==> config.mk <==
export PLATFORM = ihp-sg13g2
export DESIGN_NAME = instr_fetch_unit
export DESIGN_NICKNAME = d
export VERILOG_FILES = /design/src/rtl/co_isa_pkg.sv /design/src/rtl/fetch_fifo.sv /design/src/rtl/instr_fetch_unit.sv
export SDC_FILE = /design/constraint.sdc
export NUM_CORES = 1
export LEC_CHECK = 0
export CAP_MARGIN = 20
export CORE_MARGIN = 35
export CORE_UTILIZATION = 50
export CTS_CLUSTER_SIZE = 5
export DETAILED_ROUTE_END_ITERATION = 12
export DONT_BUFFER_PORTS = 1
export HOLD_SLACK_MARGIN = 0.05
export PLACE_DENSITY_LB_ADDON = 0.3
export SYNTH_ARGS = -nofsm -noshare
export SYNTH_HDL_FRONTEND = slang
export SYNTH_SLANG_ARGS = --single-unit
==> constraint.sdc <==
create_clock -name clk_i -period 3.3 [get_ports clk_i]
set_input_delay 0.165 -clock clk_i [delete_from_list [all_inputs] [get_ports clk_i]]
set_output_delay 0.165 -clock clk_i [all_outputs]
set_load 0.02 [all_outputs]
==> src/rtl/co_isa_pkg.sv <==
// Shared ISA definitions for the lab CPU front end.
// Holds the opcode field width, opcode encodings and the fetch FSM state
// type used by instr_fetch_unit.
package co_isa_pkg;

  localparam int OP_W = 3;

  localparam logic [OP_W-1:0] OP_RTYPE = 3'b000;
  localparam logic [OP_W-1:0] OP_ADDI  = 3'b001;
  localparam logic [OP_W-1:0] OP_SLTI  = 3'b010;
  localparam logic [OP_W-1:0] OP_LW    = 3'b011;
  localparam logic [OP_W-1:0] OP_SW    = 3'b100;
  localparam logic [OP_W-1:0] OP_BEQ   = 3'b101;
  localparam logic [OP_W-1:0] OP_BNE   = 3'b110;
  localparam logic [OP_W-1:0] OP_JMP   = 3'b111;

  typedef enum logic [1:0] {
    ST_IDLE = 2'd0,
    ST_REQ  = 2'd1,
    ST_WAIT = 2'd2
  } fetch_state_t;

endpackage

==> src/rtl/fetch_fifo.sv <==
// Synchronous FIFO buffering fetched {pc, instr} entries.
// Ports:
//   clk_i, rst_i : clock, async active-high reset
//   push, wdata  : write one entry
//   pop          : drop the head entry
//   flush        : empty the FIFO; wins over push and pop
//   count        : number of valid entries
//   head         : entry at the read pointer
// DEPTH must be a power of two so the pointers wrap naturally.
module fetch_fifo #(
  parameter int WIDTH = 32,
  parameter int DEPTH = 2
) (
  input  logic                     clk_i,
  input  logic                     rst_i,
  input  logic                     push,
  input  logic [WIDTH-1:0]         wdata,
  input  logic                     pop,
  input  logic                     flush,
  output logic [$clog2(DEPTH):0]   count,
  output logic [WIDTH-1:0]         head
);

  localparam int PTR_W = $clog2(DEPTH);
  localparam int CNT_W = PTR_W + 1;
  localparam logic [CNT_W-1:0] FULL_CNT = CNT_W'(DEPTH);

  logic [WIDTH-1:0] mem_q [DEPTH];
  logic [PTR_W-1:0] wr_ptr_q;
  logic [PTR_W-1:0] rd_ptr_q;
  logic [CNT_W-1:0] count_q;

  // Storage is cleared on reset so the head outputs read as zero after reset.
  always_ff @(posedge clk_i or posedge rst_i) begin
    if (rst_i) begin
      wr_ptr_q <= '0;
      rd_ptr_q <= '0;
      count_q  <= '0;
      for (int i = 0; i < DEPTH; i++) begin
        mem_q[i] <= '0;
      end
    end else if (flush) begin
      wr_ptr_q <= '0;
      rd_ptr_q <= '0;
      count_q  <= '0;
    end else begin
      if (push) begin
        mem_q[wr_ptr_q] <= wdata;
        wr_ptr_q        <= wr_ptr_q + PTR_W'(1);
      end
      if (pop) begin
        rd_ptr_q <= rd_ptr_q + PTR_W'(1);
      end
      case ({push, pop})
        2'b10:   count_q <= count_q + CNT_W'(1);
        2'b01:   count_q <= count_q - CNT_W'(1);
        default: count_q <= count_q;
      endcase
    end
  end

  assign count = count_q;
  assign head  = mem_q[rd_ptr_q];

  a_no_push_full: assert property (@(posedge clk_i) disable iff (rst_i)
    !(push && !flush && !pop && count_q == FULL_CNT));
  a_no_pop_empty: assert property (@(posedge clk_i) disable iff (rst_i)
    !(pop && !flush && count_q == '0));

endmodule

==> src/rtl/instr_fetch_unit.sv <==
// Instruction fetch front end: issues in-order word reads to instruction
// memory (one outstanding), buffers returned words with their PC in a small
// FIFO and presents the head to decode. Redirects flush buffered and
// in-flight fetches and restart at the new PC.
// Ports:
//   clk_i, rst_i            : clock, async active-high reset
//   imem_req_o/addr_o       : read request and byte address (held until ready)
//   imem_ready_i            : memory accepts the request
//   imem_rvalid_i/rdata_i   : in-order read response
//   redirect_i/redirect_pc_i: flush and restart fetch
//   instr_valid_o/ready_i   : decode handshake on the FIFO head
//   instr_o/op_o/pc_o       : head instruction, its opcode field and PC
//
// state   | meaning
// IDLE    | no request, no response pending; waits for FIFO credit
// REQ     | request driven, waiting for imem_ready_i
// WAIT    | request accepted, waiting for imem_rvalid_i
module instr_fetch_unit
  import co_isa_pkg::*;
#(
  parameter int                INSTR_W  = 16,
  parameter int                ADDR_W   = 16,
  parameter logic [ADDR_W-1:0] RESET_PC = '0,
  parameter int                DEPTH    = 2
) (
  input  logic               clk_i,
  input  logic               rst_i,
  output logic               imem_req_o,
  output logic [ADDR_W-1:0]  imem_addr_o,
  input  logic               imem_ready_i,
  input  logic               imem_rvalid_i,
  input  logic [INSTR_W-1:0] imem_rdata_i,
  input  logic               redirect_i,
  input  logic [ADDR_W-1:0]  redirect_pc_i,
  output logic               instr_valid_o,
  input  logic               instr_ready_i,
  output logic [INSTR_W-1:0] instr_o,
  output logic [OP_W-1:0]    instr_op_o,
  output logic [ADDR_W-1:0]  instr_pc_o
);

  localparam int CNT_W   = $clog2(DEPTH) + 1;
  localparam int ENTRY_W = ADDR_W + INSTR_W;
  localparam logic [CNT_W-1:0]  FULL_CNT = CNT_W'(DEPTH);
  localparam logic [ADDR_W-1:0] PC_STEP  = ADDR_W'(INSTR_W / 8);

  fetch_state_t state_q, state_d;
  logic [ADDR_W-1:0] pc_q, pc_d;
  logic [ADDR_W-1:0] addr_q, addr_d;
  logic              discard_q, discard_d;
  // stale_q: the request still pending in REQ was issued before a redirect,
  // so its response must be dropped and pc_q already holds the new target.
  logic              stale_q, stale_d;

  logic              push;
  logic              pop;
  logic [CNT_W-1:0]  fifo_count;
  logic [CNT_W:0]    count_after;
  logic              credit;
  logic [ENTRY_W-1:0] head;

  always_ff @(posedge clk_i or posedge rst_i) begin
    if (rst_i) begin
      state_q   <= ST_IDLE;
      pc_q      <= RESET_PC;
      addr_q    <= RESET_PC;
      discard_q <= 1'b0;
      stale_q   <= 1'b0;
    end else begin
      state_q   <= state_d;
      pc_q      <= pc_d;
      addr_q    <= addr_d;
      discard_q <= discard_d;
      stale_q   <= stale_d;
    end
  end

  always_comb begin
    state_d     = state_q;
    pc_d        = pc_q;
    addr_d      = addr_q;
    discard_d   = discard_q;
    stale_d     = stale_q;
    push        = 1'b0;
    count_after = '0;
    credit      = 1'b0;

    if (redirect_i) begin
      pc_d = redirect_pc_i;
    end

    case (state_q)
      ST_IDLE: begin
        if (!redirect_i && fifo_count < FULL_CNT) begin
          state_d = ST_REQ;
          addr_d  = pc_q;
        end
      end
      ST_REQ: begin
        if (imem_ready_i) begin
          state_d   = ST_WAIT;
          discard_d = stale_q | redirect_i;
          stale_d   = 1'b0;
          if (!redirect_i && !stale_q) begin
            pc_d = pc_q + PC_STEP;
          end
        end else if (redirect_i) begin
          stale_d = 1'b1;
        end
      end
      ST_WAIT: begin
        if (imem_rvalid_i) begin
          push      = !discard_q && !redirect_i;
          discard_d = 1'b0;
          // Credit is judged on the occupancy this cycle will leave behind.
          if (!redirect_i) begin
            count_after = {1'b0, fifo_count};
            if (push) count_after = count_after + (CNT_W+1)'(1);
            if (pop)  count_after = count_after - (CNT_W+1)'(1);
          end
          credit = count_after < {1'b0, FULL_CNT};
          if (credit) begin
            state_d = ST_REQ;
            addr_d  = pc_d;
          end else begin
            state_d = ST_IDLE;
          end
        end else if (redirect_i) begin
          discard_d = 1'b1;
        end
      end
      default: state_d = ST_IDLE;
    endcase
  end

  assign pop = instr_valid_o & instr_ready_i;

  fetch_fifo #(
    .WIDTH (ENTRY_W),
    .DEPTH (DEPTH)
  ) u_fifo (
    .clk_i (clk_i),
    .rst_i (rst_i),
    .push  (push),
    .wdata ({addr_q, imem_rdata_i}),
    .pop   (pop),
    .flush (redirect_i),
    .count (fifo_count),
    .head  (head)
  );

  assign imem_req_o    = (state_q == ST_REQ);
  assign imem_addr_o   = addr_q;
  assign instr_valid_o = (fifo_count != '0);
  assign instr_pc_o    = head[ENTRY_W-1 -: ADDR_W];
  assign instr_o       = head[INSTR_W-1:0];
  assign instr_op_o    = instr_o[INSTR_W-1 -: OP_W];

endmodule

==> flow_summary.toml, run 1 <==
[run_status]
status = "complete, but fails checks"
violations = "fanout limit"

[setup_path]
path_class = "flop to flop"
cp_num_buf_inv = 1
start_kind = "flop"
crit_fanout = 8
cp_slowest_stage_delay_ns = 0.43
r2r_start = "pc_q[1]"
r2r_end = "pc_q[12]"
crit_slowest_cell = "nand4_1"
critical_path_arrival_ns = 2.08
crit_start = "pc_q[1]"
r2r_slack_ns = 1.44
crit_family = "simple AND/OR/NAND/NOR gates"
r2r_cells = 6
critPathRequiredTime_ns = 3.52
end_kind = "flop"
crit_path_end = "pc_q[12]"
cp_cell_sequence = "and3_1 > nand4_1 > nor3_2 > nand3_1 > a221oi_1 > dlygate4sd3_1"
cp.depth = 6

[cells_and_area]
layoutNonFillerInstCount = 456
area_growth_pct = 12.5
fillers = 841
utilization = 0.583
final_cell_mix = "mux2_1 (126), dfrbpq_1 (104), dlygate4sd3_1 (42), buf_1 (38), nand2_1 (20)"
diodes = 0
layout-drive-gt1-share = 0.0504
nNetsFinal = 488
mostFrequentLayoutCell = "mux2_1"

[clock_network]
cts_tree = "done"
cts_made_buffers = 17
clkLatencyLatePin_ns = 0.34
cts_setup_buffers = 0
cts.reportedPaths.clkPinSlew_ns = 0.04
ctsHoldBuffers = 41
clock_sinks = 104
ctsLongestPathBuffers = 2
ctsResizeCount = 0
clockRootBuffer = "buf_4"
h-tree-depth = 4

[drt]
vias = 2968
route.detailed.drc = 0
drt-vias-per-instance = 6.51
drt_wl_total_mm = 15.9
wl_per_cell_um = 34.8
drtPass1Iterations = 4
postRouteAntennaNets = 0
dr.first_iter.drc_count = 113

[power_and_ir_drop]
power.share.sequential = 0.639
clkPwrFrac = 0.182
power_frac_comb = 0.179
p_leak_uw = 0.515
irDropWorstVdd_uv = 2440
powerDensity_mw_per_mm2 = 371
p_switching_uw = 835
intPower_uw = 2860
swShare = 0.226

[global_routing]
antenna_found_initial = 0
grt.overflow.total = 0
track_usage = 0.0510
grt_max_degree = 37
grt_pass1_vias = 3157
grt_pass1_wl_mm = 23.6

[worst_hold_path]
hp-class = "input pin to flop"

[sta]
setup_viol = 0
drv_slew = 0
finClkSkew_ns = 0.00484
final.setup.tns_ns = 0
drv_fanout = 1
finalCriticalPeriod_ns = 1.86
worst_slack_ns = 1.44
timing.final.crit_share = 0.563
final_hold_viol_count = 0
rsz0062_at_grt = "no"
slew_headroom = 0.801
max_freq_mhz = 539
worst_slew_pin_slew_ns = 0.498

[floorplan]
dieArea_mm2 = 0.0413
core-area_mm2 = 0.0171
num_tap_cells = 0
die_y_um = 203
rows = 34
start_util = 0.518
dieWidth_um = 203
io-pin-count = 91

[synthesis]
ys_warn_count = 1
yosysUniqueCellTypes = 31
syn-num-nets = 416
avgSynthCellArea_um2 = 23.4
synth_seq_cells = 104
post_synth_inst_count = 378
syn_area_mm2 = 0.00886
synth_seq_area_share = 0.575

[place]
portBuffers = 0
place_congestion = 0.539
post-place-ws_ns = 1.55
hpwl_mm = 12.1
placed_cells = 384

[job]
drv_cap = 0
Yosys cell counts:
cell type	instances	area, um^2
a21oi_1	6	54.4
a221oi_1	4	58.1
a22oi_1	1	10.8
and2_1	2	18.1
and3_1	3	38.1
and4_1	2	29.0
buf_1	15	109
buf_2	5	45.4
buf_4	3	43.5
buf_8	4	94.3
dfrbpq_1	104	5090
inv_1	9	49.0
mux2_1	126	2290
mux2_2	2	39.9
nand2_1	20	145
nand2_2	1	10.9
nand2b_1	1	9.07
nand3_1	2	18.1
nand4_1	2	21.8
nor2_1	13	94.3
nor2b_1	7	63.5
nor2b_2	1	12.7
nor3_1	5	45.4
nor3_2	1	16.3
nor4_1	2	21.8
nor4_2	1	21.8
o21ai_1	18	163
or2_1	3	27.2
or4_1	1	14.5
xnor2_1	9	131
xor2_1	5	72.6
power groups by stage:
stage | registers, uW | clock network (uW) | logic [uW]
final | 2360 | 674 | 661
after detailed placement | 2400 | 0 | 632
after CTS | 2380 | 692 | 680
after floorplan | 2310 | 0 | 553
after global routing | 2400 | 737 | 724
after global placement | 2390 | 0 | 623
through the flow:
stage	instance area, um^2	total power [uW]	hold slack (ns)
after floorplan	8860	2870	0.237
after global placement	8810	3010	0.241
after detailed placement	8810	3030	0.257
after CTS	9910	3750	0.0504
after global routing	9960	3860	0.0517
final	9960	3690	0.0576
metal layers:
layer,track usage,wire (um),up-vias
Metal5,0,0,-
Metal4,0.000104,46,0
Metal3,0.0882,7600,18
Metal2,0.118,8220,1391
Metal1,-,-,1559
flip-flops by register name, summed over array words and instances (netlist names):
signal and flops:
u_fifo.mem_q 64, imem_addr_o 16, pc_q 16, state_q 2, u_fifo.count 2, discard_q 1, stale_q 1, u_fifo.rd_ptr_q 1
u_fifo.wr_ptr_q 1
how the worst min path moves through the flow:
stage                           startpoint               end  cells past startpoint
after CTS                 redirect_pc_i[8]    imem_addr_o[8]                      2
after global routing            redirect_i  u_fifo.mem_q[53]                      2
final                           redirect_i  u_fifo.mem_q[49]                      2
after global placement        imem_ready_i           stale_q                      1
after detailed placement      imem_ready_i        state_q[0]                      1
after floorplan               imem_ready_i           stale_q                      1
layout make-up:
cell class / instances / area [um^2] / area share
multi-input combinational: 238 / 3420 / 0.344
clock inverter: 8 / 43.5 / 0.00437
sequential: 104 / 5090 / 0.511
timing repair buffer: 80 / 962 / 0.0965
inverter: 9 / 49.0 / 0.00492
clock buffer: 17 / 392 / 0.0393
logic make-up after synthesis:
logic type      share of synthesized area
compound gates                     0.0324
simple gates                       0.0686
flops                               0.575
buf+inv                            0.0385
mux                                 0.263
xor+xnor                           0.0229
(Power assumes the default switching activity.)
==> run 2, diff against run 1 <==
Clock period 3.3 ns to 1.9 ns, I/O delays scaled along.
==> run 2 against run 1 <==
  * Largest power group unchanged
  * The run still ends with fanout limit unresolved
  * Critical endpoint is now u_fifo.mem_q[37]
  * Final area is 0.44% higher
  * Global-route usage hardly changed
  * Non-clock buffer count is 4 higher
  * Worst setup slack worse by 1.0 ns
  * Sequential power is 74% higher
  * Routed wire length is 1.3% higher
  * Clock power is 72% higher
  * Fmax is 27% higher
  * Highest routed layer unchanged
  * Critical path depth is 1 lower
  * Count of clock-buffer cells in the layout stayed put
==> flow_summary.toml, run 2 (synthesis gave the netlist of run 1 again) <==
[job]
drv_cap = 0

[clock_network]
cts_setup_buffers = 0
clock_sinks = 104
h-tree-depth = 4
clockRootBuffer = "buf_4"
cts_tree = "done"
cts.reportedPaths.clkPinSlew_ns = 0.04
cts_made_buffers = 17
ctsResizeCount = 0
clkLatencyLatePin_ns = 0.33
ctsLongestPathBuffers = 2

[power_and_ir_drop]
powerDensity_mw_per_mm2 = 642
irDropWorstVdd_uv = 4550
p_leak_uw = 0.517

[cells_and_area]
nNetsFinal = 492
area_growth_pct = 13.0
largest_reg_flops = 64
multi_input_area_mm2 = 0.00342
diodes = 0
layoutNonFillerInstCount = 460
final_cell_mix = "mux2_1 (126), dfrbpq_1 (104), buf_1 (38), dlygate4sd3_1 (38), nand2_1 (20)"
mostFrequentLayoutCell = "mux2_1"
seq_area_mm2 = 0.00509
fillers = 823
layout-drive-gt1-share = 0.0696
top_register = "u_fifo.mem_q"
utilization = 0.586

[drt]
wl_per_cell_um = 34.9
drtPass1Iterations = 4
wl_metal4_um = 28
wl_metal3_mm = 7.80
drt-vias-per-instance = 6.46
vias = 2971
drt_wl_total_mm = 16.1
wl_metal2_mm = 8.25
postRouteAntennaNets = 0
route.detailed.drc = 0
dr.first_iter.drc_count = 102

[sta]
setup_viol = 0
timing.final.crit_share = 0.767
finClkSkew_ns = 0.00672
final_hold_viol_count = 0
rsz0062_at_grt = "no"
max_freq_mhz = 686
finalCriticalPeriod_ns = 1.46
drv_slew = 0
final.setup.tns_ns = 0
slew_headroom = 0.808
worst_slew_pin_slew_ns = 0.481
worst_slack_ns = 0.442
drv_fanout = 1

[setup_path]
cp_slowest_stage_delay_ns = 0.40
r2r_slack_ns = 0.44
start_kind = "flop"
crit_start = "state_q[1]"
r2r_start = "state_q[1]"
r2r_cells = 5
path_class = "flop to flop"
r2r_end = "u_fifo.mem_q[37]"
cp_cell_sequence = "nor2b_2 > nand2_2 > nor4_2 > buf_2 > mux2_1"
end_kind = "flop"
critPathRequiredTime_ns = 2.11
critical_path_arrival_ns = 1.67
crit_slowest_cell = "nor4_2"
crit_fanout = 8

[floorplan]
core-area_mm2 = 0.0171
rows = 34
io-pin-count = 91
start_util = 0.518
dieArea_mm2 = 0.0413
die_y_um = 203
num_tap_cells = 0
dieWidth_um = 203

[worst_hold_path]
whs_endpoint = "pc_q[2]"
hp-class = "input pin to flop"
hold_depth = 4
hold_path_startpoint = "imem_ready_i"

[run_status]
status = "complete, but fails checks"
violations = "fanout limit"

[global_routing]
antenna_found_initial = 0
grt_pass1_wl_mm = 24.1
use_metal2 = 0.119
grt_pass1_vias = 3228
grt.overflow.total = 0
busiest_layer = "Metal2"
track_usage = 0.0515
grt_max_degree = 41
grt.metal4_usage = 0
grt_util_metal3 = 0.0895

[place]
portBuffers = 0
hpwl_mm = 12.3
post-place-ws_ns = 0.411
place_congestion = 0.550
placed_cells = 391
## run 2: cell types whose count changed in the layout (fill, tap and decap cells not counted), sizes merged
cell / change
dlygate4sd3: -4
buf: +8
## run 2: report_power, final
group | internal, uW | total, uW | switching (uW)
Combinational | 616 | 1170 | 552
Clock | 647 | 1160 | 508
Sequential | 3710 | 4100 | 393
Total | 4970 | 6420 | 1450
## run 2: per-stage QoR
| step | cell area [um^2] | power [uW] | hold slack (ns) |
|---|---|---|---|
| 3_5_place_dp | 8910 | 5290 | 0.188 |
| 4_1_cts | 9960 | 6510 | 0.0577 |
| 6_report | 10000 | 6420 | 0.0880 |
| 5_1_grt | 10000 | 6710 | 0.0850 |
| 3_3_place_gp | 8910 | 5260 | 0.173 |
| 2_1_floorplan | 8860 | 4970 | 0.167 |
## run 2: worst max-delay path by stage
stage / depth (start not counted) / to
3_5_place_dp: 5 / u_fifo.mem_q[37]
4_1_cts: 5 / u_fifo.mem_q[37]
6_report: 5 / u_fifo.mem_q[37]
5_1_grt: 5 / u_fifo.mem_q[37]
2_1_floorplan: 1 / discard_q
3_3_place_gp: 5 / u_fifo.mem_q[35]
## run 2: routing by layer
layer,vias to the layer above,share of wire
Metal1,1565,-
Metal2,1390,0.51
Metal3,16,0.48
Metal4,0,0.0017
Metal5,-,0
## run 2: what timing repair did
| action | 4_1_cts | 5_1_grt |
|---|---|---|
| setup endpoints to repair | 0 | 0 |
| hold endpoints to repair | 75 | 0 |
| hold buffers | 38 | 0 |
## run 2: final cells by class
type,instances,area share
Inverter,9,0.00508
Timing Repair Buffer,84,0.100
Clock inverter,8,0.00435
Sequential cell,104,0.509
Clock buffer,17,0.0392
Multi-Input combinational cell,238,0.342
## run 2: critical path: cells and delay by family, from the launching register on
| kind | cells | cell delay, ns |
|---|---|---|
| simple gates | 3 | 0.69 |
| buf+inv | 1 | 0.26 |
| flops | 1 | 0.21 |
| mux | 1 | 0.19 |
==> run 3, diff against run 2 <==
Settings changed: ABC_AREA from default to 1.
Clock period 1.9 ns to 1.4 ns, I/O delays scaled along.
==> run 3 against run 2 <==
  * Hold slack worse by 0.022 ns
  * Final area is 5.6% higher
  * The run still ends with fanout limit unresolved
  * Fmax is 8.4% higher
  * Clock skew is 0.0038 ns higher
  * Largest power group unchanged
  * Synthesized cell count is 51% higher
  * Worst setup slack worse by 0.39 ns
  * Sequential cell count stayed put
  * Non-clock buffer count is 37 higher
  * Register-to-register slack worse by 0.39 ns
==> flow_summary.toml, run 3 <==
[place]
place_congestion = 0.507
post-place-ws_ns = 0.0576
hpwl_mm = 13.8
portBuffers = 0

[synthesis]
synth_seq_area_share = 0.559
yosys.area_share.simple = 0.150
muxShareOfSynthArea = 0.0637
avgSynthCellArea_um2 = 16.0
synth_most_common_cell = "nand2_1"
syn_area_mm2 = 0.00911
synth_commonest_cells = "nand2_1 (119), o21ai_1 (114), dfrbpq_1 (104)"
synth_compound_area_frac = 0.144
synth-xor-area-share = 0.00797
synth_area_leaders = "dfrbpq_1 (56%), o21ai_1 (11%), nand2_1 (9.5%), mux2_1 (6.4%), inv_1 (4.3%)"
synth_seq_cells = 104
yosysUniqueCellTypes = 23
post_synth_inst_count = 571
yosys.area.top_type = "dfrbpq_1"
syn-num-nets = 609
synth_comb_area_leader = "simple AND/OR/NAND/NOR gates"
synth_flop_cell = "dfrbpq_1"
ys_warn_count = 1
yosys.area.top_type_share = 0.559

[setup_path]
r2r_slack_ns = 0.06
end_kind = "flop"
crit_fanout = 4
start_kind = "flop"
path_class = "flop to flop"
r2r_start = "pc_q[1]"
critical_path_arrival_ns = 1.56
r2r_end = "pc_q[15]"
critPathRequiredTime_ns = 1.61
r2r_cells = 10

[global_routing]
grt.overflow.total = 0
grt_pass1_vias = 4152
grt_max_degree = 32
antenna_found_initial = 0
grt_pass1_wl_mm = 27.1
track_usage = 0.0557

[cells_and_area]
nNetsFinal = 712
layout-drive-gt1-share = 0.0735
mostFrequentLayoutCell = "nand2_1"
utilization = 0.610
diodes = 0
final_cell_mix = "nand2_1 (117), o21ai_1 (114), dfrbpq_1 (103), inv_1 (78), buf_1 (62)"
area_growth_pct = 16.0
largest_reg_flops = 64
top_register = "u_fifo.mem_q"

[sta]
drv_fanout = 1
setup_viol = 0
final.setup.tns_ns = 0
rsz0062_at_grt = "yes"
max_freq_mhz = 744
drv_slew = 0
final_hold_viol_count = 0
fin_hold_ws_ns = 0.0664
timing.final.crit_share = 0.960
finClkSkew_ns = 0.0105
slew_headroom = 0.902
worst_slack_ns = 0.0553
finalCriticalPeriod_ns = 1.34
worst_slew_pin_slew_ns = 0.245

[floorplan]
dieArea_mm2 = 0.0420
die_y_um = 205
start_util = 0.526
num_tap_cells = 0
io-pin-count = 91
rows = 34
dieWidth_um = 205
core-area_mm2 = 0.0173

[clock_network]
cts_made_buffers = 17
cts_tree = "done"
ctsLongestPathBuffers = 2
h-tree-depth = 4
cts.reportedPaths.clkPinSlew_ns = 0.04
clock_sinks = 104
clockRootBuffer = "buf_4"
clkLatencyLatePin_ns = 0.34

[drt]
drt-vias-per-instance = 5.97
drt_wl_total_mm = 17.9
drtPass1Iterations = 4
route.detailed.drc = 0
postRouteAntennaNets = 0
vias = 4060
dr.first_iter.drc_count = 243
wl_per_cell_um = 26.3

[power_and_ir_drop]
irDropWorstVdd_uv = 12100
p_leak_uw = 0.485
finalPower_uw = 9230
powerDensity_mw_per_mm2 = 874

[job]
drv_cap = 0

[worst_hold_path]
hp-class = "input pin to asynchronous set/reset pin"

[run_status]
status = "complete, but fails checks"
violations = "fanout limit"
==> run 3: cell count changes in the layout (fill, tap and decap cells not counted), sizes merged, moves of 22 or more <==
cell	previous run	this run
inv	17	81
a21oi	6	28
buf	63	97
mux2	128	32
nand2	21	123
o21ai	18	114
==> run 3: area by class of cell <==
class | count | area [um^2]
Timing Repair Buffer | 121 | 1290
Clock buffer | 17 | 392
Multi-Input combinational cell | 357 | 3340
Clock inverter | 8 | 43.5
Inverter | 73 | 403
Fill cell | 897 | 6770
Sequential cell | 104 | 5100
==> run 3: cell families after synthesis <==
kind of cell	count (synthesis)
AOI/OAI and AO/OA	144
xor gates and xnor gates	5
buffers and inverters	110
DFF	104
muxes	32
and+or+nand+nor	176
==> run 3: timing repair <==
action                                 4_1_cts  5_1_grt
hold buffers                                41        0
setup endpoints to repair                    0       55
resized for setup                            0       11
setup buffers                                0        6
endpoints found under the hold margin       72        0
==> run 3: where the power goes <==
part           internal (uW)  switching [uW]
Sequential              5090             476
Combinational            828            1260
Clock                    879             705
Total                   6790            2440
==> run 3: worst max-delay path by stage <==
stage / from / to / slack (ns)
CTS: stale_q / pc_q[8] / 0.01
detailed placement: pc_q[1] / pc_q[15] / 0.06
floorplan: pc_q[1] / pc_q[15] / 0.05
finish: pc_q[1] / pc_q[15] / 0.06
global placement: pc_q[1] / pc_q[15] / 0.11
global route: pc_q[1] / pc_q[15] / -0.04
==> run 3: metal layers <==
layer,part of all wire,track usage,routed length [um]
Metal2,0.53,0.134,9540
Metal3,0.46,0.0927,8130
Metal4,0.010,0,181
Metal5,0.00017,0,3
==> run 3: metrics by stage <==
step,instances,cell area (um^2)
finish,680,10600
floorplan,571,9110
detailed placement,603,9360
global placement,603,9360
global route,680,10600
CTS,669,10500
==> run 3: worst max-delay path, stage by stage, from the launching register on <==
cell and delay [ns]:
dfrbpq_2 0.20, nand2_2 0.08, nor3_2 0.09, nand4_1 0.16, nor3_2 0.12, nand3_1 0.19, nor3_2 0.13, nand3_1 0.11
nand2_2 0.06, nand2_2 0.05, nand2_2 0.03
